==> src/rtl/univ_reg_n.sv <==
// Universal N-bit register: shift/rotate/load plus modulo-(MAX_COUNT+1) up/down counter.
// Latency 1 clk to q/c_out (so_r/so_l are combinational taps); no backpressure, en=0 simply holds.
module univ_reg_n #(
  parameter int          WIDTH     = 8,
  parameter int unsigned MAX_COUNT = (1 << WIDTH) - 1
) (
  input  logic             clk,
  input  logic             clear,
  input  logic             en,
  input  logic [2:0]       mode,
  input  logic [WIDTH-1:0] d_par,
  input  logic             msb_i,
  input  logic             lsb_i,
  output logic [WIDTH-1:0] q,
  output logic             c_out,
  output logic             so_r,
  output logic             so_l
);

  localparam logic [2:0] MODE_HOLD  = 3'b000;
  localparam logic [2:0] MODE_SHR   = 3'b001;
  localparam logic [2:0] MODE_SHL   = 3'b010;
  localparam logic [2:0] MODE_LOAD  = 3'b011;
  localparam logic [2:0] MODE_UP    = 3'b100;
  localparam logic [2:0] MODE_DOWN  = 3'b101;
  localparam logic [2:0] MODE_ROR   = 3'b110;
  localparam logic [2:0] MODE_ROL   = 3'b111;

  localparam logic [WIDTH-1:0] MAX_Q = WIDTH'(MAX_COUNT);
  localparam logic [WIDTH-1:0] ONE_Q = WIDTH'(1);

  logic [WIDTH-1:0] q_nxt;
  logic             c_nxt;

  always_comb begin
    q_nxt = q;
    c_nxt = 1'b0;
    if (en) begin
      case (mode)
        MODE_HOLD: q_nxt = q;
        MODE_SHR:  q_nxt = {msb_i, q[WIDTH-1:1]};
        MODE_SHL:  q_nxt = {q[WIDTH-2:0], lsb_i};
        MODE_LOAD: q_nxt = d_par;
        // >= rather than == so an out-of-range load wraps on the next up-count
        MODE_UP: begin
          if (q >= MAX_Q) begin
            q_nxt = '0;
            c_nxt = 1'b1;
          end else begin
            q_nxt = q + ONE_Q;
          end
        end
        MODE_DOWN: begin
          if (q == '0) begin
            q_nxt = MAX_Q;
            c_nxt = 1'b1;
          end else begin
            q_nxt = q - ONE_Q;
          end
        end
        MODE_ROR:  q_nxt = {q[0], q[WIDTH-1:1]};
        MODE_ROL:  q_nxt = {q[WIDTH-2:0], q[WIDTH-1]};
        default:   q_nxt = q;
      endcase
    end
  end

  always_ff @(posedge clk or negedge clear) begin
    if (!clear) begin
      q     <= '0;
      c_out <= 1'b0;
    end else begin
      q     <= q_nxt;
      c_out <= c_nxt;
    end
  end

  assign so_r = q[0];
  assign so_l = q[WIDTH-1];

endmodule

==> config.mk <==
export PLATFORM = asap7
export DESIGN_NAME = univ_reg_n
export DESIGN_NICKNAME = d
export VERILOG_FILES = /design/src/rtl/univ_reg_n.sv
export SDC_FILE = /design/constraint.sdc
export NUM_CORES = 1
export LEC_CHECK = 0
export BUFFER_PORTS_ARGS = -buffer_cell BUFx2_ASAP7_75t_R
export CAP_MARGIN = 40
export CORE_MARGIN = 1
export CORE_UTILIZATION = 34
export CORNER = WC
export CTS_BUF_LIST = BUFx8_ASAP7_75t_R BUFx16f_ASAP7_75t_R
export DETAILED_ROUTE_END_ITERATION = 8
export MAX_ROUTING_LAYER = M5
export PLACE_DENSITY = 0.57
export SLEW_MARGIN = 25
export SYNTH_ARGS = -nofsm -noshare
export SYNTH_HDL_FRONTEND = slang
export SYNTH_SLANG_ARGS = --single-unit
export TNS_END_PERCENT = 1
==> constraint.sdc <==
# times in ps, capacitances in fF
create_clock -name clk -period 530 [get_ports clk]
set_input_delay 106 -clock clk [delete_from_list [all_inputs] [get_ports clk]]
set_output_delay 106 -clock clk [all_outputs]
set_load 0.5 [all_outputs]
==> asap7_excerpts/config.mk <==
# Some lines of asap7/config.mk
# A value set with ?= is a default, which the design's own settings replace.
export DONT_USE_CELLS          = *x1p*_ASAP7* *xp*_ASAP7*
export DONT_USE_CELLS          += SDF* ICG*
export MIN_ROUTING_LAYER       ?= M2
export MIN_CLK_ROUTING_LAYER   ?= M4
export MAX_ROUTING_LAYER       ?= M7
==> asap7_excerpts/tech.lef <==
# Some lines of asap7/lef/asap7_tech_1x_201209.lef
LAYER M1
  TYPE ROUTING ;
  DIRECTION VERTICAL ;
  PITCH 0.036 ;
  WIDTH 0.018 ;
END M1
LAYER M2
  TYPE ROUTING ;
  DIRECTION HORIZONTAL ;
  WIDTH 0.018 ;
  PITCH 0.045 0.036 ;
END M2
LAYER M3
  TYPE ROUTING ;
  DIRECTION VERTICAL ;
  PITCH 0.036 ;
  WIDTH 0.018 ;
END M3
LAYER M4
  TYPE ROUTING ;
  DIRECTION HORIZONTAL ;
  PITCH 0.048 ;
  WIDTH 0.024 ;
END M4
LAYER M5
  TYPE ROUTING ;
  DIRECTION VERTICAL ;
  PITCH 0.048 ;
  WIDTH 0.024 ;
END M5
LAYER M6
  TYPE ROUTING ;
  DIRECTION HORIZONTAL ;
  PITCH 0.064 ;
  WIDTH 0.032 ;
END M6
LAYER M7
  TYPE ROUTING ;
  DIRECTION VERTICAL ;
  PITCH 0.064 ;
  WIDTH 0.032 ;
  TYPE ROUTING ;
  DIRECTION VERTICAL ;
END M7
# Some lines of asap7/lef/asap7sc7p5t_28_R_1x_220121a.lef
SITE asap7sc7p5t
  CLASS CORE ;
  SIZE 0.054 BY 0.270 ;
END asap7sc7p5t
==> asap7_excerpts/setRC.tcl <==
# Some lines of asap7/setRC.tcl
# kohm/um and fF/um, for estimates until the routed wires are extracted.
set_layer_rc -layer M2 -resistance 4.62311E-02 -capacitance 1.84542E-01
set_layer_rc -layer M3 -resistance 3.63251E-02 -capacitance 1.53955E-01
set_layer_rc -layer M4 -resistance 2.03083E-02 -capacitance 1.89434E-01
set_layer_rc -layer M5 -resistance 1.93005E-02 -capacitance 1.71593E-01
set_layer_rc -layer M6 -resistance 1.18619E-02 -capacitance 1.76146E-01
set_layer_rc -layer M7 -resistance 1.25311E-02 -capacitance 1.47030E-01
set_wire_rc -signal -resistance 3.23151E-02 -capacitance 1.73323E-01
set_wire_rc -clock -resistance 5.13971E-02 -capacitance 1.44549E-01
==> asap7_excerpts/cells.lib <==
/* An excerpt, not the whole library; the values are those that the flow read. It holds, for a
   selection of cell families, the type with the most instances after synthesis of the first run. It
   also covers part of the worst setup path after layout of the first run. Delay tables are given
   for some arcs of that path, cut to the rows and columns near its slews and loads. Further tables
   are examples, with their first few index points only. Units and nominal conditions, the same in
   each file, are given once. Everything else is left out. */
/* asap7/lib/NLDM/asap7sc7p5t_AO_RVT_SS_nldm_211120.lib.gz */
library (asap7sc7p5t_AO_RVT_SS_nldm_211120) {
  delay_model : table_lookup;
  capacitive_load_unit (1,ff);
  leakage_power_unit : "1pW";
  time_unit : "1ps";
  voltage_unit : "1V";
  nom_temperature : 100;
  nom_voltage : 0.63;
  operating_conditions (PVT_0P63V_100C) {
    process : 1;
    temperature : 100;
    voltage : 0.63;
  }
  power_lut_template (power_template_7x7_x1) {
    variable_1 : input_transition_time;
    variable_2 : total_output_net_capacitance;
  }
  cell (AO21x1_ASAP7_75t_R) {
    area : 0.08748;
    leakage_power () {
      value : 1595.57;
    }
    pin (Y) {
      direction : output;
      function : "(A1 * A2) + (B)";
      internal_power () {
        related_pin : "B";
        when : "(!A1 * !A2)";
        rise_power (power_template_7x7_x1) {
          index_1 ("5, 10");
          index_2 ("0.72, 1.44, 2.88");
          values ( \
            "0.0825674, 0.085276, 0.087346", \
            "0.0801757, 0.0829891, 0.0852547" \
          );
        }
      }
    }
    pin (A1) {
      direction : input;
      capacitance : 0.514506;
      rise_capacitance : 0.514506;
      fall_capacitance : 0.50706;
    }
    pin (A2) {
      direction : input;
      capacitance : 0.528252;
      rise_capacitance : 0.528014;
      fall_capacitance : 0.528252;
    }
    pin (B) {
      direction : input;
      capacitance : 0.529141;
      rise_capacitance : 0.525341;
      fall_capacitance : 0.529141;
    }
  }
}
/* asap7/lib/NLDM/asap7sc7p5t_INVBUF_RVT_SS_nldm_220122.lib.gz */
library (asap7sc7p5t_INVBUF_RVT_SS_nldm_211120) {
  cell (BUFx2_ASAP7_75t_R) {
    area : 0.0729;
    leakage_power () {
      value : 1885.9;
    }
    pin (Y) {
      direction : output;
      function : "A";
    }
    pin (A) {
      direction : input;
      capacitance : 0.5065;
      rise_capacitance : 0.5065;
      fall_capacitance : 0.506375;
    }
  }
  cell (INVx1_ASAP7_75t_R) {
    area : 0.04374;
    leakage_power () {
      value : 707.158;
    }
    pin (Y) {
      direction : output;
      function : "!A";
    }
    pin (A) {
      direction : input;
      capacitance : 0.578766;
      rise_capacitance : 0.578766;
      fall_capacitance : 0.578112;
    }
  }
}
/* asap7/lib/NLDM/asap7sc7p5t_OA_RVT_SS_nldm_211120.lib.gz */
library (asap7sc7p5t_OA_RVT_SS_nldm_211120) {
  lu_table_template (delay_template_7x7_x1) {
    variable_1 : input_net_transition;
    variable_2 : total_output_net_capacitance;
  }
  cell (OA31x2_ASAP7_75t_R) {
    area : 0.2187;
    pin (Y) {
      direction : output;
      function : "(A1 * B1) + (A2 * B1) + (A3 * B1)";
      timing () {
        related_pin : "A3";
        timing_sense : positive_unate;
        timing_type : combinational;
        cell_rise (delay_template_7x7_x1) {
          index_1 ("10, 20, 40");
          index_2 ("1.44, 2.88");
          values ( \
            "37.7795, 43.9261", \
            "40.6946, 46.8246", \
            "47.346, 53.4093" \
          );
        }
      }
    }
    pin (A1) {
      direction : input;
      capacitance : 0.82115;
      rise_capacitance : 0.811199;
      fall_capacitance : 0.82115;
    }
    pin (A2) {
      direction : input;
      capacitance : 0.825409;
      rise_capacitance : 0.817764;
      fall_capacitance : 0.825409;
    }
    pin (A3) {
      direction : input;
      capacitance : 1.00409;
      rise_capacitance : 1.00409;
      fall_capacitance : 1.00095;
    }
    pin (B1) {
      direction : input;
      capacitance : 0.466158;
      rise_capacitance : 0.466158;
      fall_capacitance : 0.460457;
    }
  }
}
/* asap7/lib/NLDM/asap7sc7p5t_SEQ_RVT_SS_nldm_220123.lib */
library (asap7sc7p5t_SEQ_RVT_SS_nldm_220123) {
  lu_table_template (delay_template_7x7) {
    variable_1 : input_net_transition;
    variable_2 : total_output_net_capacitance;
  }
  cell (DFFASRHQNx1_ASAP7_75t_R) {
    area : 0.37908;
    pin (QN) {
      direction : output;
      function : "IQN";
      timing () {
        related_pin : "CLK";
        timing_sense : non_unate;
        timing_type : rising_edge;
        cell_rise (delay_template_7x7) {
          index_1 ("5, 10, 20, 40");
          index_2 ("2.88, 5.76");
          values ( \
            "97.0244, 119.339", \
            "98.8772, 121.191", \
            "102.605, 124.919", \
            "109.524, 131.846" \
          );
        }
      }
    }
    pin (CLK) {
      direction : input;
      capacitance : 0.433982;
      rise_capacitance : 0.433982;
      fall_capacitance : 0.433396;
    }
    pin (D) {
      direction : input;
      capacitance : 0.527811;
      rise_capacitance : 0.527811;
      fall_capacitance : 0.521693;
    }
    pin (RESETN) {
      direction : input;
      capacitance : 0.704025;
      rise_capacitance : 0.704025;
      fall_capacitance : 0.701066;
    }
    pin (SETN) {
      direction : input;
      capacitance : 1.02641;
      rise_capacitance : 1.02641;
      fall_capacitance : 1.0259;
    }
    ff (IQN,IQNN) {
      clear : "!SETN";
      clocked_on : "CLK";
      next_state : "!D";
      preset : "!RESETN";
    }
  }
}
/* asap7/lib/NLDM/asap7sc7p5t_SIMPLE_RVT_SS_nldm_211120.lib.gz */
library (asap7sc7p5t_SIMPLE_RVT_SS_nldm_211120) {
  lu_table_template (delay_template_7x7_x1) {
    variable_1 : input_net_transition;
    variable_2 : total_output_net_capacitance;
  }
  power_lut_template (power_template_7x7_x1) {
    variable_1 : input_transition_time;
    variable_2 : total_output_net_capacitance;
  }
  cell (AND3x1_ASAP7_75t_R) {
    area : 0.08748;
    leakage_power () {
      value : 1507.8;
    }
    pin (Y) {
      direction : output;
      function : "(A * B * C)";
      internal_power () {
        related_pin : "C";
        rise_power (power_template_7x7_x1) {
          index_1 ("5, 10, 20");
          index_2 ("0.72, 1.44, 2.88");
          values ( \
            "0.080771, 0.0837725, 0.0868587", \
            "0.0788434, 0.0817782, 0.0848613", \
            "0.0761583, 0.0789073, 0.0819242" \
          );
        }
      }
    }
    pin (A) {
      direction : input;
      capacitance : 0.548668;
      rise_capacitance : 0.547046;
      fall_capacitance : 0.548668;
    }
    pin (B) {
      direction : input;
      capacitance : 0.511133;
      rise_capacitance : 0.511133;
      fall_capacitance : 0.501984;
    }
    pin (C) {
      direction : input;
      capacitance : 0.510343;
      rise_capacitance : 0.510343;
      fall_capacitance : 0.499426;
    }
  }
  cell (AND4x1_ASAP7_75t_R) {
    area : 0.10206;
    pin (Y) {
      direction : output;
      function : "(A * B * C * D)";
      timing () {
        related_pin : "C";
        timing_sense : positive_unate;
        timing_type : combinational;
        cell_rise (delay_template_7x7_x1) {
          index_1 ("20, 40");
          index_2 ("0.72, 1.44");
          values ( \
            "45.9436, 52.4657", \
            "49.8562, 56.3401" \
          );
        }
      }
    }
    pin (A) {
      direction : input;
      capacitance : 0.553061;
      rise_capacitance : 0.552403;
      fall_capacitance : 0.553061;
    }
    pin (B) {
      direction : input;
      capacitance : 0.510941;
      rise_capacitance : 0.510941;
      fall_capacitance : 0.502132;
    }
    pin (C) {
      direction : input;
      capacitance : 0.507309;
      rise_capacitance : 0.507309;
      fall_capacitance : 0.496968;
    }
    pin (D) {
      direction : input;
      capacitance : 0.526481;
      rise_capacitance : 0.526481;
      fall_capacitance : 0.514802;
    }
  }
  cell (OR5x1_ASAP7_75t_R) {
    area : 0.11664;
    pin (Y) {
      direction : output;
      function : "(A) + (B) + (C) + (D) + (E)";
      timing () {
        related_pin : "A";
        timing_sense : positive_unate;
        timing_type : combinational;
        cell_rise (delay_template_7x7_x1) {
          index_1 ("20, 40");
          index_2 ("0.72, 1.44");
          values ( \
            "29.3222, 34.3937", \
            "36.0688, 41.1629" \
          );
        }
      }
    }
    pin (A) {
      direction : input;
      capacitance : 0.483058;
      rise_capacitance : 0.483058;
      fall_capacitance : 0.480976;
    }
    pin (B) {
      direction : input;
      capacitance : 0.434739;
      rise_capacitance : 0.428503;
      fall_capacitance : 0.434739;
    }
    pin (C) {
      direction : input;
      capacitance : 0.433194;
      rise_capacitance : 0.425076;
      fall_capacitance : 0.433194;
    }
    pin (D) {
      direction : input;
      capacitance : 0.434474;
      rise_capacitance : 0.424912;
      fall_capacitance : 0.434474;
    }
    pin (E) {
      direction : input;
      capacitance : 0.47167;
      rise_capacitance : 0.461119;
      fall_capacitance : 0.47167;
    }
  }
}
== Use of the excerpt's cells after synthesis of the first run ==
{| class="wikitable"
|+ Cells by type
! cell !! count !! total area (um2)
|-
| AND3x1 || 15 || 1.312
|-
| INVx1 || 15 || 0.656
|-
| BUFx2 || 13 || 0.948
|-
| AO21x1 || 12 || 1.050
|-
| DFFASRHQNx1 || 9 || 3.412
|-
| AND4x1 || 5 || 0.510
|-
| OR5x1 || 3 || 0.350
|-
| OA31x2 || 1 || 0.219
|-
| types not in the excerpt (24) || 85 || 9.171
|-
| total || 158 || 17.627
|}

== Slew, load and delay along the final worst setup path of the first run ==
Loads are pin plus wire capacitance. Wire resistance can move a delay away from a plain table lookup.

* Kind: register -> register
* Clock arrival at the launching flip-flop: 59.7 ps

{| class="wikitable"
|+ Arcs
! cell !! arc !! transitions !! input wire delay (ps) !! input transition (ps) !! fanout !! load capacitance (fF) !! arc delay (ps) !! output arrival (ps)
|-
| DFFASRHQNx1 || CLK to QN || rise to rise || 0.0 || 16.8 || 6 || 4.46 || 113.3 || 173.0
|-
| BUFx2 || A to Y || rise to rise || 0.6 || 86.8 || 5 || 3.70 || 56.3 || 229.8
|-
| AND4x2 || D to Y || rise to rise || 0.3 || 34.8 || 5 || 4.93 || 73.5 || 303.5
|-
| AND3x1 || C to Y || rise to rise || 0.6 || 52.9 || 2 || 1.27 || 47.7 || 351.9
|-
| AND4x1 || C to Y || rise to rise || 0.1 || 30.9 || 2 || 1.35 || 53.7 || 405.7
|-
| OR5x1 || A to Y || rise to rise || 0.1 || 32.9 || 1 || 1.18 || 36.9 || 442.7
|-
| OA31x2 || A3 to Y || rise to rise || 0.1 || 24.3 || 1 || 0.56 || 38.4 || 481.1
|}

* Arrival: 481.2 ps
* Data required time: 559.9 ps
* Slack: 78.7 ps

==> results of run 1 <==
[state kept, by name, indices dropped and copies added, names as in the netlist]
name,flops
q,8
c_out,1
[cells in the mapped netlist (4+ instances only)]
library cell  number
OA211x2            8
INVx1             15
NAND2x1           10
OR3x1              6
AO221x1            4
DFFASRHQNx1        9
OA21x2            11
BUFx2             13
OAI21x1            5
AND4x1             5
AND2x2             5
AND3x1            15
OR2x2              8
AO21x1            12
[worst max-delay path, stage by stage (launching register included)]
cell and delay, ps:
DFFASRHQNx1 113, BUFx2 56, AND4x2 73, AND3x1 48, AND4x1 54, OR5x1 37, OA31x2 38
[routing by layer]
| metal | vias to the layer above | part of all wire | global-route usage |
|---|---|---|---|
| M4 | 11 | 0.089 | 0.0109 |
| M2 | 882 | 0.42 | 0.169 |
| M5 | 0 | 0.023 | 0.0169 |
| M3 | 105 | 0.47 | 0.118 |
| M1 | 617 | - | - |
| M7 | - | 0 | - |
| M6 | 0 | 0 | - |
[final cells by class]
| class | count | area, um^2 |
|---|---|---|
| clock buffer | 3 | 0.525 |
| sequential | 9 | 3.41 |
| tie | 9 | 0.394 |
| tap | 52 | 1.52 |
| inverter | 16 | 0.714 |
| multi-input combinational | 115 | 12.0 |
| clock inverter | 1 | 0.0437 |
| timing repair buffer | 34 | 2.48 |
| fill | 289 | 28.9 |
[stage by stage]
step                 util  cells  area [um^2]  hold WS (ps)
detailed placement  0.411    235         20.6           107
CTS                 0.422    239         21.1          49.1
floorplan               -    166         18.0          77.8
global placement    0.411    235         20.6           107
finish              0.422    239         21.1          47.7
global route        0.422    239         21.1          49.4
[power groups by stage]
stage / registers (mW) / clock network, mW / logic, mW
6_report: 0.0225 / 0.0217 / 0.0467
5_1_grt: 0.0228 / 0.0225 / 0.0493
4_1_cts: 0.0224 / 0.0218 / 0.0468
3_5_place_dp: 0.0227 / 0 / 0.0466
3_3_place_gp: 0.0225 / 0 / 0.0463
2_1_floorplan: 0.0201 / 0 / 0.0411
[kinds of logic after synthesis]
| logic type | Yosys count | share of synthesized area |
|---|---|---|
| buf+inv | 33 | 0.121 |
| flops | 9 | 0.194 |
| compound gates | 51 | 0.331 |
| xor+xnor | 2 | 0.0182 |
| simple gates | 62 | 0.334 |
| other cells | 1 | 0.00248 |
[final timing paths]
| kind | end | start | cells past startpoint | slack [ps] |
|---|---|---|---|---|
| max | q[7] | q[2] | 6 | 79 |
| min | q[2] | clear | 1 | 48 |
| min in group clk | c_out | en | 2 | 104 |
| max reg2reg | q[7] | q[2] | 6 | 79 |
| max in group asynchronous | q[6] | clear | 1 | 465 |
| min reg2reg | q[2] | q[2] | 1 | 108 |
==> impl_metrics.xml, run 1 <==
<?xml version="1.0" encoding="UTF-8"?>
<metrics>
  <group name="run_status">
    <metric name="status" unit="">finished, final reports clean</metric>
  </group>
  <group name="drt">
    <metric name="drt_iter0_drc" unit="">44</metric>
    <metric name="totalWireLength" unit="um">438</metric>
    <metric name="detail_route.drc_violations" unit="">0</metric>
    <metric name="m4_length" unit="um">39</metric>
    <metric name="route.layer.m2.wl" unit="um">184</metric>
    <metric name="routed_via_density" unit="">6.76</metric>
    <metric name="detailroute.wirelength.m3" unit="um">204</metric>
    <metric name="postRouteAntennaNets" unit="">0</metric>
    <metric name="detail_route.wl_per_cell" unit="um">1.83</metric>
    <metric name="drtPass1Iterations" unit="">3</metric>
    <metric name="via_count" unit="">1615</metric>
  </group>
  <group name="worst_setup_path">
    <metric name="timing.critical_path.fanout_max" unit="">6</metric>
    <metric name="critPathKind" unit="">reg2reg</metric>
    <metric name="required" unit="ps">560</metric>
    <metric name="critical_path_launch_point_type" unit="">flop</metric>
    <metric name="critical_path.endpoint_type" unit="">flop</metric>
    <metric name="critical_path_arrival" unit="ps">481</metric>
  </group>
  <group name="power">
    <metric name="post-layout-total-power" unit="mW">0.0909</metric>
    <metric name="vdd_ir_drop_max" unit="uV">1070</metric>
    <metric name="net_switching" unit="mW">0.0343</metric>
    <metric name="cellLeakagePower" unit="nW">201</metric>
    <metric name="intPower" unit="mW">0.0564</metric>
    <metric name="power_switching_share" unit="">0.377</metric>
    <metric name="fraction_of_power_consumed_by_sequential_logic" unit="">0.247</metric>
    <metric name="power_density_cells" unit="nW/um^2">4300</metric>
    <metric name="combinationalPowerShare" unit="">0.514</metric>
    <metric name="portion_of_total_power_attributed_to_the_clock_network" unit="">0.239</metric>
  </group>
  <group name="place">
    <metric name="globalplace.congestion" unit="">0.529</metric>
    <metric name="hpwl" unit="um">345</metric>
    <metric name="place_ws" unit="ps">72.6</metric>
    <metric name="io_buffers" unit="">26</metric>
  </group>
  <group name="clock_network">
    <metric name="worst_skew_pair.late_latency" unit="ps">60</metric>
    <metric name="cts.sinks" unit="">9</metric>
    <metric name="cts_inserted_buffers" unit="">3</metric>
    <metric name="cts_buffer_depth" unit="">2</metric>
    <metric name="count_of_instances_resized_after_the_clock_tree_is_built" unit="">0</metric>
    <metric name="register_clock_pin_slew_on_the_reported_worst_setup_and_hold_paths" unit="ps">17</metric>
    <metric name="htreeDepth" unit="">1</metric>
    <metric name="tritoncts" unit="">done</metric>
    <metric name="cts_post_setup_buffers_inserted" unit="">0</metric>
    <metric name="clock_tree.root_cell" unit="">BUFx8</metric>
    <metric name="cts.hold.buffers_added" unit="">0</metric>
  </group>
  <group name="synth">
    <metric name="synth-main-ff-cell" unit="">DFFASRHQNx1</metric>
    <metric name="postSynth.asyncResetShare" unit="">1.00</metric>
    <metric name="number_of_synthesized_register_bits" unit="">9</metric>
    <metric name="syn_area_per_cell" unit="um^2">0.112</metric>
    <metric name="netlist.top_cell.by_area" unit="">DFFASRHQNx1</metric>
    <metric name="yosysUniqueCellTypes" unit="">32</metric>
    <metric name="syn-cell-area" unit="um^2">17.6</metric>
    <metric name="syn_inst" unit="">158</metric>
    <metric name="ys_seq_area_frac" unit="">0.194</metric>
    <metric name="yosysTopAreaCellShare" unit="">0.194</metric>
    <metric name="yosysWarnings" unit="">1</metric>
    <metric name="post_synth_main_area_contributors" unit="">DFFASRHQNx1 19%, AND3x1 7.4%, OA21x2 6.4%</metric>
  </group>
  <group name="finish">
    <metric name="final_common_cell" unit="">BUFx2</metric>
    <metric name="drive_gt1_frac" unit="">0.401</metric>
    <metric name="finish.net_count" unit="">204</metric>
    <metric name="synthToLayoutAreaGrowth" unit="%">19.9</metric>
    <metric name="antenna-diode-count" unit="">0</metric>
    <metric name="mostFrequentLayoutCells" unit="">34 x BUFx2, 16 x INVx1, 15 x AND3x1</metric>
  </group>
  <group name="timing">
    <metric name="layout_min_cycle_time" unit="ps">451</metric>
    <metric name="slew-limit-headroom" unit="">0.519</metric>
    <metric name="rsz0062_at_grt" unit="">no</metric>
    <metric name="timing_worst_slew_pin_value" unit="ps">154</metric>
    <metric name="fin_skew" unit="ps">1.48</metric>
    <metric name="finalSetupViolations" unit="">0</metric>
    <metric name="timing.setup.tns" unit="ps">0</metric>
    <metric name="timing.final.hold_violations" unit="">0</metric>
    <metric name="timing_max_transition_violations_final" unit="">0</metric>
    <metric name="final_critical_path_setup_slack" unit="ps">78.7</metric>
    <metric name="clock.fmax" unit="GHz">2.22</metric>
    <metric name="final_min_period_over_clock_period" unit="">0.851</metric>
  </group>
  <group name="floorplan">
    <metric name="fp.dieH" unit="um">9.20</metric>
    <metric name="floorplan.initialDensity" unit="">0.352</metric>
    <metric name="rows" unit="">26</metric>
    <metric name="placeable_core_region" unit="um^2">50.0</metric>
    <metric name="die_w" unit="um">9.20</metric>
    <metric name="floorplan.io_pins" unit="">27</metric>
    <metric name="fp.dieArea" unit="um^2">84.6</metric>
  </group>
  <group name="worst_hold_path">
    <metric name="hold_path.class" unit="">in2async</metric>
  </group>
  <group name="grt">
    <metric name="grt_pass1_vias" unit="">1454</metric>
    <metric name="grt_pass1_wl" unit="um">719</metric>
    <metric name="groute.usage.overall" unit="">0.0844</metric>
    <metric name="overflow" unit="">0</metric>
    <metric name="grt_start_max_net_pins" unit="">19</metric>
  </group>
  <group name="flow_run">
    <metric name="max_cap_viol_count" unit="">0</metric>
  </group>
</metrics>
No activity file was read; power rests on OpenSTA's default activity.
==> run 2: changes to the inputs <==
- ABC_AREA: not set -> 1
- CORE_UTILIZATION: 34 -> 57
- PLACE_DENSITY: 0.57 -> 0.84
==> run 2 against run 1 <==
Effect of this change: global-route usage increased by 2.4 points; largest power group unchanged; largest cell class unchanged; synthesized cell count is 0.63% higher; first-iteration DRC count is 16% lower; clock-buffer cell count unchanged; hold slack gained 0.55 ps; critical path type unchanged; final cell count decreased by 4.2%; clock power about the same; wire length is 15% lower.
==> impl_metrics.xml, run 2 <==
<?xml version="1.0" encoding="UTF-8"?>
<metrics>
  <group name="drt">
    <metric name="detailroute.wirelength.m3" unit="um">190</metric>
    <metric name="drtPass1Iterations" unit="">2</metric>
    <metric name="route.layer.m2.wl" unit="um">135</metric>
    <metric name="detail_route.wl_per_cell" unit="um">1.63</metric>
    <metric name="totalWireLength" unit="um">374</metric>
    <metric name="m4_length" unit="um">27</metric>
    <metric name="postRouteAntennaNets" unit="">0</metric>
    <metric name="routed_via_density" unit="">6.18</metric>
    <metric name="detail_route.drc_violations" unit="">0</metric>
    <metric name="drt_iter0_drc" unit="">37</metric>
    <metric name="via_count" unit="">1416</metric>
  </group>
  <group name="finish">
    <metric name="multi_input_comb_area" unit="um^2">13.6</metric>
    <metric name="finish.net_count" unit="">204</metric>
    <metric name="final_common_cell" unit="">BUFx2</metric>
    <metric name="post_layout_nonfiller_instances" unit="">229</metric>
    <metric name="antenna-diode-count" unit="">0</metric>
    <metric name="layout.core_utilization" unit="">0.677</metric>
    <metric name="leading_registers_by_flop_count" unit="">q (8), c_out (1)</metric>
    <metric name="synthToLayoutAreaGrowth" unit="%">13.3</metric>
    <metric name="layout.filler_cells" unit="">205</metric>
    <metric name="max_flop_register" unit="">q</metric>
    <metric name="drive_gt1_frac" unit="">0.422</metric>
    <metric name="mostFrequentLayoutCells" unit="">27 x BUFx2, 18 x AOI21x1, 13 x NAND2x1</metric>
    <metric name="regArea" unit="um^2">3.41</metric>
    <metric name="largest_register_ff_count" unit="">8</metric>
    <metric name="finish.instance_area" unit="um^2">22.4</metric>
  </group>
  <group name="timing">
    <metric name="finalSetupViolations" unit="">0</metric>
    <metric name="holdWs" unit="ps">48.3</metric>
    <metric name="clock.fmax" unit="GHz">2.44</metric>
    <metric name="rsz0062_at_grt" unit="">no</metric>
    <metric name="timing_max_transition_violations_final" unit="">0</metric>
    <metric name="timing.final.hold_violations" unit="">0</metric>
    <metric name="timing_worst_slew_pin_value" unit="ps">140</metric>
    <metric name="timing.setup.tns" unit="ps">0</metric>
    <metric name="slew-limit-headroom" unit="">0.563</metric>
    <metric name="final_critical_path_setup_slack" unit="ps">119</metric>
    <metric name="fin_skew" unit="ps">1.14</metric>
    <metric name="layout_min_cycle_time" unit="ps">411</metric>
    <metric name="final_min_period_over_clock_period" unit="">0.775</metric>
  </group>
  <group name="worst_hold_path">
    <metric name="hold_path.class" unit="">in2async</metric>
  </group>
  <group name="worst_setup_path">
    <metric name="timing.critical_path.slowest_stage_cell" unit="">DFFASRHQNx1</metric>
    <metric name="cpPeakStageDelay" unit="ps">137</metric>
    <metric name="timing.critical_path.fanout_max" unit="">6</metric>
    <metric name="required" unit="ps">559</metric>
    <metric name="reg2reg_setup_slack" unit="ps">119</metric>
    <metric name="critical_path_arrival" unit="ps">440</metric>
    <metric name="timing.critical_path.cells" unit="">NOR2x2 -&gt; NAND2x2 -&gt; NOR2x2 -&gt; NAND2x2 -&gt; NAND2x2 -&gt; NAND2x1 -&gt; AOI21x1 -&gt; OAI21x1</metric>
    <metric name="critPathKind" unit="">reg2reg</metric>
    <metric name="critical_path.endpoint_type" unit="">flop</metric>
    <metric name="cell_seen_most_often_among_critical_path_stages" unit="">NAND2x2</metric>
    <metric name="critical_path_launch_point_type" unit="">flop</metric>
  </group>
  <group name="synth">
    <metric name="synth_compound_area_frac" unit="">0.250</metric>
    <metric name="syn_inst" unit="">159</metric>
    <metric name="netlist.top_cell.by_area" unit="">DFFASRHQNx1</metric>
    <metric name="yosys-top-cells-count" unit="">18 x AOI21x1, 13 x NAND2x1, 11 x INVx1, 11 x NAND2x2</metric>
    <metric name="syn_area_per_cell" unit="um^2">0.124</metric>
    <metric name="yosysUniqueCellTypes" unit="">33</metric>
    <metric name="number_of_synthesized_register_bits" unit="">9</metric>
    <metric name="synth_comb_area_leader" unit="">simple AND/OR/NAND/NOR gates</metric>
    <metric name="yosysMostFrequentCell" unit="">AOI21x1</metric>
    <metric name="synth_simple_gate_area_share" unit="">0.430</metric>
    <metric name="yosysTopAreaCellShare" unit="">0.173</metric>
    <metric name="syn-cell-area" unit="um^2">19.8</metric>
    <metric name="post_synth_main_area_contributors" unit="">DFFASRHQNx1 17%, AOI21x1 11%, NAND2x2 8.1%</metric>
    <metric name="synthXorXnorAreaFrac" unit="">0.00812</metric>
    <metric name="synth-main-ff-cell" unit="">DFFASRHQNx1</metric>
    <metric name="ys_seq_area_frac" unit="">0.173</metric>
    <metric name="synth_fa_ha_area_frac" unit="">0</metric>
    <metric name="postSynth.asyncResetShare" unit="">1.00</metric>
    <metric name="yosysWarnings" unit="">1</metric>
  </group>
  <group name="power">
    <metric name="post-layout-total-power" unit="mW">0.0913</metric>
    <metric name="power_switching_share" unit="">0.429</metric>
    <metric name="intPower" unit="mW">0.0519</metric>
    <metric name="portion_of_total_power_attributed_to_the_clock_network" unit="">0.236</metric>
    <metric name="net_switching" unit="mW">0.0392</metric>
    <metric name="cellLeakagePower" unit="nW">218</metric>
    <metric name="fraction_of_power_consumed_by_sequential_logic" unit="">0.268</metric>
    <metric name="power_density_cells" unit="nW/um^2">4080</metric>
    <metric name="vdd_ir_drop_max" unit="uV">2760</metric>
    <metric name="combinationalPowerShare" unit="">0.495</metric>
  </group>
  <group name="floorplan">
    <metric name="rows" unit="">21</metric>
    <metric name="die_w" unit="um">7.89</metric>
    <metric name="floorplan.io_pins" unit="">27</metric>
    <metric name="fp.dieH" unit="um">7.89</metric>
    <metric name="placeable_core_region" unit="um^2">33.1</metric>
    <metric name="floorplan.initialDensity" unit="">0.597</metric>
    <metric name="fp.dieArea" unit="um^2">62.2</metric>
  </group>
  <group name="clock_network">
    <metric name="cts.sinks" unit="">9</metric>
    <metric name="tritoncts" unit="">done</metric>
    <metric name="cts_buffer_depth" unit="">2</metric>
    <metric name="htreeDepth" unit="">1</metric>
    <metric name="cts_post_setup_buffers_inserted" unit="">0</metric>
    <metric name="clock_tree.root_cell" unit="">BUFx8</metric>
    <metric name="cts.hold.buffers_added" unit="">0</metric>
    <metric name="count_of_instances_resized_after_the_clock_tree_is_built" unit="">0</metric>
    <metric name="cts_inserted_buffers" unit="">3</metric>
    <metric name="worst_skew_pair.late_latency" unit="ps">59</metric>
    <metric name="register_clock_pin_slew_on_the_reported_worst_setup_and_hold_paths" unit="ps">16</metric>
  </group>
  <group name="place">
    <metric name="globalplace.congestion" unit="">0.536</metric>
    <metric name="hpwl" unit="um">314</metric>
    <metric name="placed_cells" unit="">225</metric>
    <metric name="dpl_cell_area" unit="um^2">21.8</metric>
    <metric name="place_ws" unit="ps">119</metric>
    <metric name="io_buffers" unit="">26</metric>
  </group>
  <group name="grt">
    <metric name="grt_pass1_vias" unit="">1456</metric>
    <metric name="grt_start_max_net_pins" unit="">14</metric>
    <metric name="overflow" unit="">0</metric>
    <metric name="grt_pass1_wl" unit="um">643</metric>
    <metric name="groute.usage.overall" unit="">0.108</metric>
  </group>
  <group name="flow_run">
    <metric name="max_cap_viol_count" unit="">0</metric>
  </group>
  <group name="run_status">
    <metric name="status" unit="">finished, final reports clean</metric>
  </group>
</metrics>
## run 2: changes by cell type after synthesis, sizes merged, moves of 6 or more
cell,before,now
BUF,17,11
AOI21,2,18
OA211,8,0
AND2,5,11
NOR2,3,16
AND4,6,0
OR2,8,0
NAND2,10,24
AND3,15,8
## run 2: final timing paths
| check | endpoint | start | depth (start not counted) |
|---|---|---|---|
| max | q[0] | q[0] | 8 |
| min | q[0] | clear | 1 |
| max reg2reg | q[0] | q[0] | 8 |
| min reg2reg | q[7] | q[7] | 2 |
| max in group asynchronous | q[6] | clear | 1 |
| min in group clk | c_out | en | 2 |
## run 2: cells by family after synthesis
| family | after synthesis |
|---|---|
| AO/OA/AOI/OAI | 44 |
| AND/OR/NAND/NOR | 72 |
| other | 1 |
| XOR/XNOR | 1 |
| buffers and inverters | 32 |
| flip-flops | 9 |
## run 2: power by group through the flow
stage	clock network, mW	registers [mW]	logic, mW
after floorplan	0	0.0204	0.0463
after global placement	0	0.0247	0.0447
after detailed placement	0	0.0248	0.0453
after CTS	0.0216	0.0246	0.0454
after global routing	0.0222	0.0250	0.0475
final	0.0216	0.0245	0.0452
## run 2: layout make-up
cell class,instances,share of cell area
Inverter,21,0.0547
Tie cell,9,0.0176
Clock inverter,1,0.00195
Clock buffer,3,0.0235
Timing Repair Buffer,27,0.0879
Multi-Input combinational cell,117,0.607
Tap cell,42,0.0547
Sequential cell,9,0.152
## run 2: layer usage
metal	part of all wire	GRT usage	up-vias
M3	0.51	0.177	69
M4	0.072	0.0146	17
M2	0.36	0.174	772
M6	0	-	0
M1	-	-	558
M5	0.053	0.0346	0
M7	0	-	-
## run 2: worst max-delay path: cells and delay by family (launching register included)
family          cells  cell delay, ps
simple gates        6             197
compound gates      2              43
flops               1             137
==> run 3: changes to the inputs <==
- CORE_UTILIZATION: 57 -> 51
- PLACE_DENSITY: 0.84 -> 0.8
- clock period: 530 -> 370 ps (I/O delays scaled with it)
==> run 3 against run 2 <==
Effect of this change: final cell count rose by 8.3%; first-iteration DRC count fell by 43%; wire length rose by 4.3%; power rose by 54%; largest cell class unchanged; via count rose by 5.7%; register-to-register slack got worse by 110 ps.
==> impl_metrics.xml, run 3 (synthesized netlist as in run 2, its figures left out) <==
<?xml version="1.0" encoding="UTF-8"?>
<metrics>
  <group name="timing">
    <metric name="timing.final.hold_violations" unit="">0</metric>
    <metric name="clock.fmax" unit="GHz">2.74</metric>
    <metric name="finalSetupViolations" unit="">0</metric>
    <metric name="timing_max_transition_violations_final" unit="">0</metric>
    <metric name="fin_skew" unit="ps">1.84</metric>
    <metric name="layout_min_cycle_time" unit="ps">366</metric>
    <metric name="final_min_period_over_clock_period" unit="">0.988</metric>
    <metric name="rsz0062_at_grt" unit="">yes</metric>
    <metric name="timing_worst_slew_pin_value" unit="ps">94.3</metric>
    <metric name="timing.setup.tns" unit="ps">0</metric>
    <metric name="slew-limit-headroom" unit="">0.705</metric>
  </group>
  <group name="worst_setup_path">
    <metric name="critical_path.endpoint_type" unit="">output pin</metric>
    <metric name="critical_path_launch_point_type" unit="">flop</metric>
    <metric name="critical_path_arrival" unit="ps">292</metric>
    <metric name="critPathKind" unit="">reg2out</metric>
    <metric name="timing.critical_path.fanout_max" unit="">4</metric>
    <metric name="required" unit="ps">296</metric>
  </group>
  <group name="finish">
    <metric name="antenna-diode-count" unit="">0</metric>
    <metric name="layout.core_utilization" unit="">0.652</metric>
    <metric name="drive_gt1_frac" unit="">0.475</metric>
    <metric name="final_common_cell" unit="">BUFx2</metric>
    <metric name="layout.filler_cells" unit="">197</metric>
    <metric name="largest_register_ff_count" unit="">8</metric>
    <metric name="mostFrequentLayoutCells" unit="">39 x BUFx2, 18 x AOI21x1, 13 x NAND2x1</metric>
    <metric name="finish.net_count" unit="">221</metric>
    <metric name="synthToLayoutAreaGrowth" unit="%">20.6</metric>
    <metric name="max_flop_register" unit="">q</metric>
    <metric name="leading_registers_by_flop_count" unit="">q (8), c_out (1)</metric>
  </group>
  <group name="flow_run">
    <metric name="max_cap_viol_count" unit="">0</metric>
  </group>
  <group name="floorplan">
    <metric name="placeable_core_region" unit="um^2">36.6</metric>
    <metric name="rows" unit="">22</metric>
    <metric name="floorplan.io_pins" unit="">27</metric>
    <metric name="die_w" unit="um">8.22</metric>
    <metric name="floorplan.initialDensity" unit="">0.540</metric>
    <metric name="fp.dieArea" unit="um^2">67.6</metric>
    <metric name="fp.dieH" unit="um">8.22</metric>
  </group>
  <group name="place">
    <metric name="hpwl" unit="um">323</metric>
    <metric name="globalplace.congestion" unit="">0.552</metric>
    <metric name="io_buffers" unit="">26</metric>
  </group>
  <group name="clock_network">
    <metric name="tritoncts" unit="">done</metric>
    <metric name="cts.hold.buffers_added" unit="">0</metric>
    <metric name="cts.sinks" unit="">9</metric>
    <metric name="clock_tree.root_cell" unit="">BUFx8</metric>
    <metric name="cts_buffer_depth" unit="">2</metric>
    <metric name="worst_skew_pair.late_latency" unit="ps">60</metric>
    <metric name="cts_inserted_buffers" unit="">3</metric>
    <metric name="htreeDepth" unit="">1</metric>
    <metric name="register_clock_pin_slew_on_the_reported_worst_setup_and_hold_paths" unit="ps">17</metric>
  </group>
  <group name="drt">
    <metric name="detail_route.wl_per_cell" unit="um">1.57</metric>
    <metric name="detail_route.drc_violations" unit="">0</metric>
    <metric name="drtPass1Iterations" unit="">2</metric>
    <metric name="m4_length" unit="um">28</metric>
    <metric name="detailroute.wirelength.m3" unit="um">197</metric>
    <metric name="routed_via_density" unit="">6.04</metric>
    <metric name="totalWireLength" unit="um">390</metric>
    <metric name="drt_iter0_drc" unit="">21</metric>
    <metric name="via_count" unit="">1497</metric>
    <metric name="maxUsedRoutingLayer" unit="">M5</metric>
    <metric name="postRouteAntennaNets" unit="">0</metric>
    <metric name="route.layer.m2.wl" unit="um">145</metric>
  </group>
  <group name="power">
    <metric name="post-layout-total-power" unit="mW">0.141</metric>
    <metric name="vdd_ir_drop_max" unit="uV">2160</metric>
    <metric name="power_density_cells" unit="nW/um^2">5900</metric>
    <metric name="cellLeakagePower" unit="nW">242</metric>
  </group>
  <group name="run_status">
    <metric name="status" unit="">finished, final reports clean</metric>
  </group>
  <group name="grt">
    <metric name="grt_pass1_vias" unit="">1408</metric>
    <metric name="overflow" unit="">0</metric>
    <metric name="groute.usage.overall" unit="">0.0968</metric>
    <metric name="grt_pass1_wl" unit="um">640</metric>
    <metric name="grt_start_max_net_pins" unit="">14</metric>
  </group>
  <group name="worst_hold_path">
    <metric name="hold_path.class" unit="">in2async</metric>
  </group>
</metrics>
[run 3: cell types whose count changed in the layout (fill, tap and decap cells not counted), sizes merged]
cell / previous run / this run
BUF: 30 / 47
[run 3: path summary, 6_finish.rpt]
kind / from / to / slack [ps] / cells past startpoint
worst max-delay path: q[0] / q[0] / 4 / 4
worst min-delay path: clear / q[1] / 16 / 1
worst max register to register: q[0] / q[2] / 8 / 8
worst min register to register: q[7] / q[7] / 127 / 2
max in group asynchronous: clear / q[6] / 337 / 1
min in group clk: en / c_out / 45 / 2
[run 3: where the power goes]
part           internal (mW)  switching (mW)
clock network         0.0218         0.00923
registers             0.0247         0.00525
logic                 0.0348          0.0446
[run 3: critical path: stages, from the launching register on]
cell         delay, ps
DFFASRHQNx1         97
BUFx2               51
INVx2               16
BUFx2               36
BUFx2               31
[run 3: layer usage]
layer  up-vias  track usage
M1         592            -
M2         805        0.168
M3          82        0.152
M4          18      0.00921
M5           0       0.0329
M6           0            -
M7           -            -
[run 3: cell type report]
cell class,instances,area (um^2),share of cell area
sequential,9,3.41,0.143
clock inverter,1,0.0437,0.00184
tie,9,0.394,0.0165
inverter,21,1.24,0.0520
clock buffer,3,0.525,0.0220
tap,44,1.28,0.0539
multi-input combinational,117,13.6,0.570
timing repair buffer,44,3.34,0.140
[run 3: per-stage QoR]
step / hold WS (ps) / cell area, um^2 / instances / worst slack, ps
floorplan: 45.8 / 20.1 / 167 / 18.3
global placement: 81.7 / 22.6 / 237 / 2.45
detailed placement: 82.3 / 22.6 / 237 / -1.99
CTS: 17.2 / 23.3 / 243 / 0.237
global route: 16.7 / 23.8 / 248 / -2.44
finish: 15.6 / 23.8 / 248 / 4.39
[run 3: timing repair]
action | in CTS | in global routing
cloned | 0 | 0
setup buffers | 2 | 5
resized for setup | 1 | 3
pin swaps | 0 | 3
setup endpoints to repair | 3 | 11
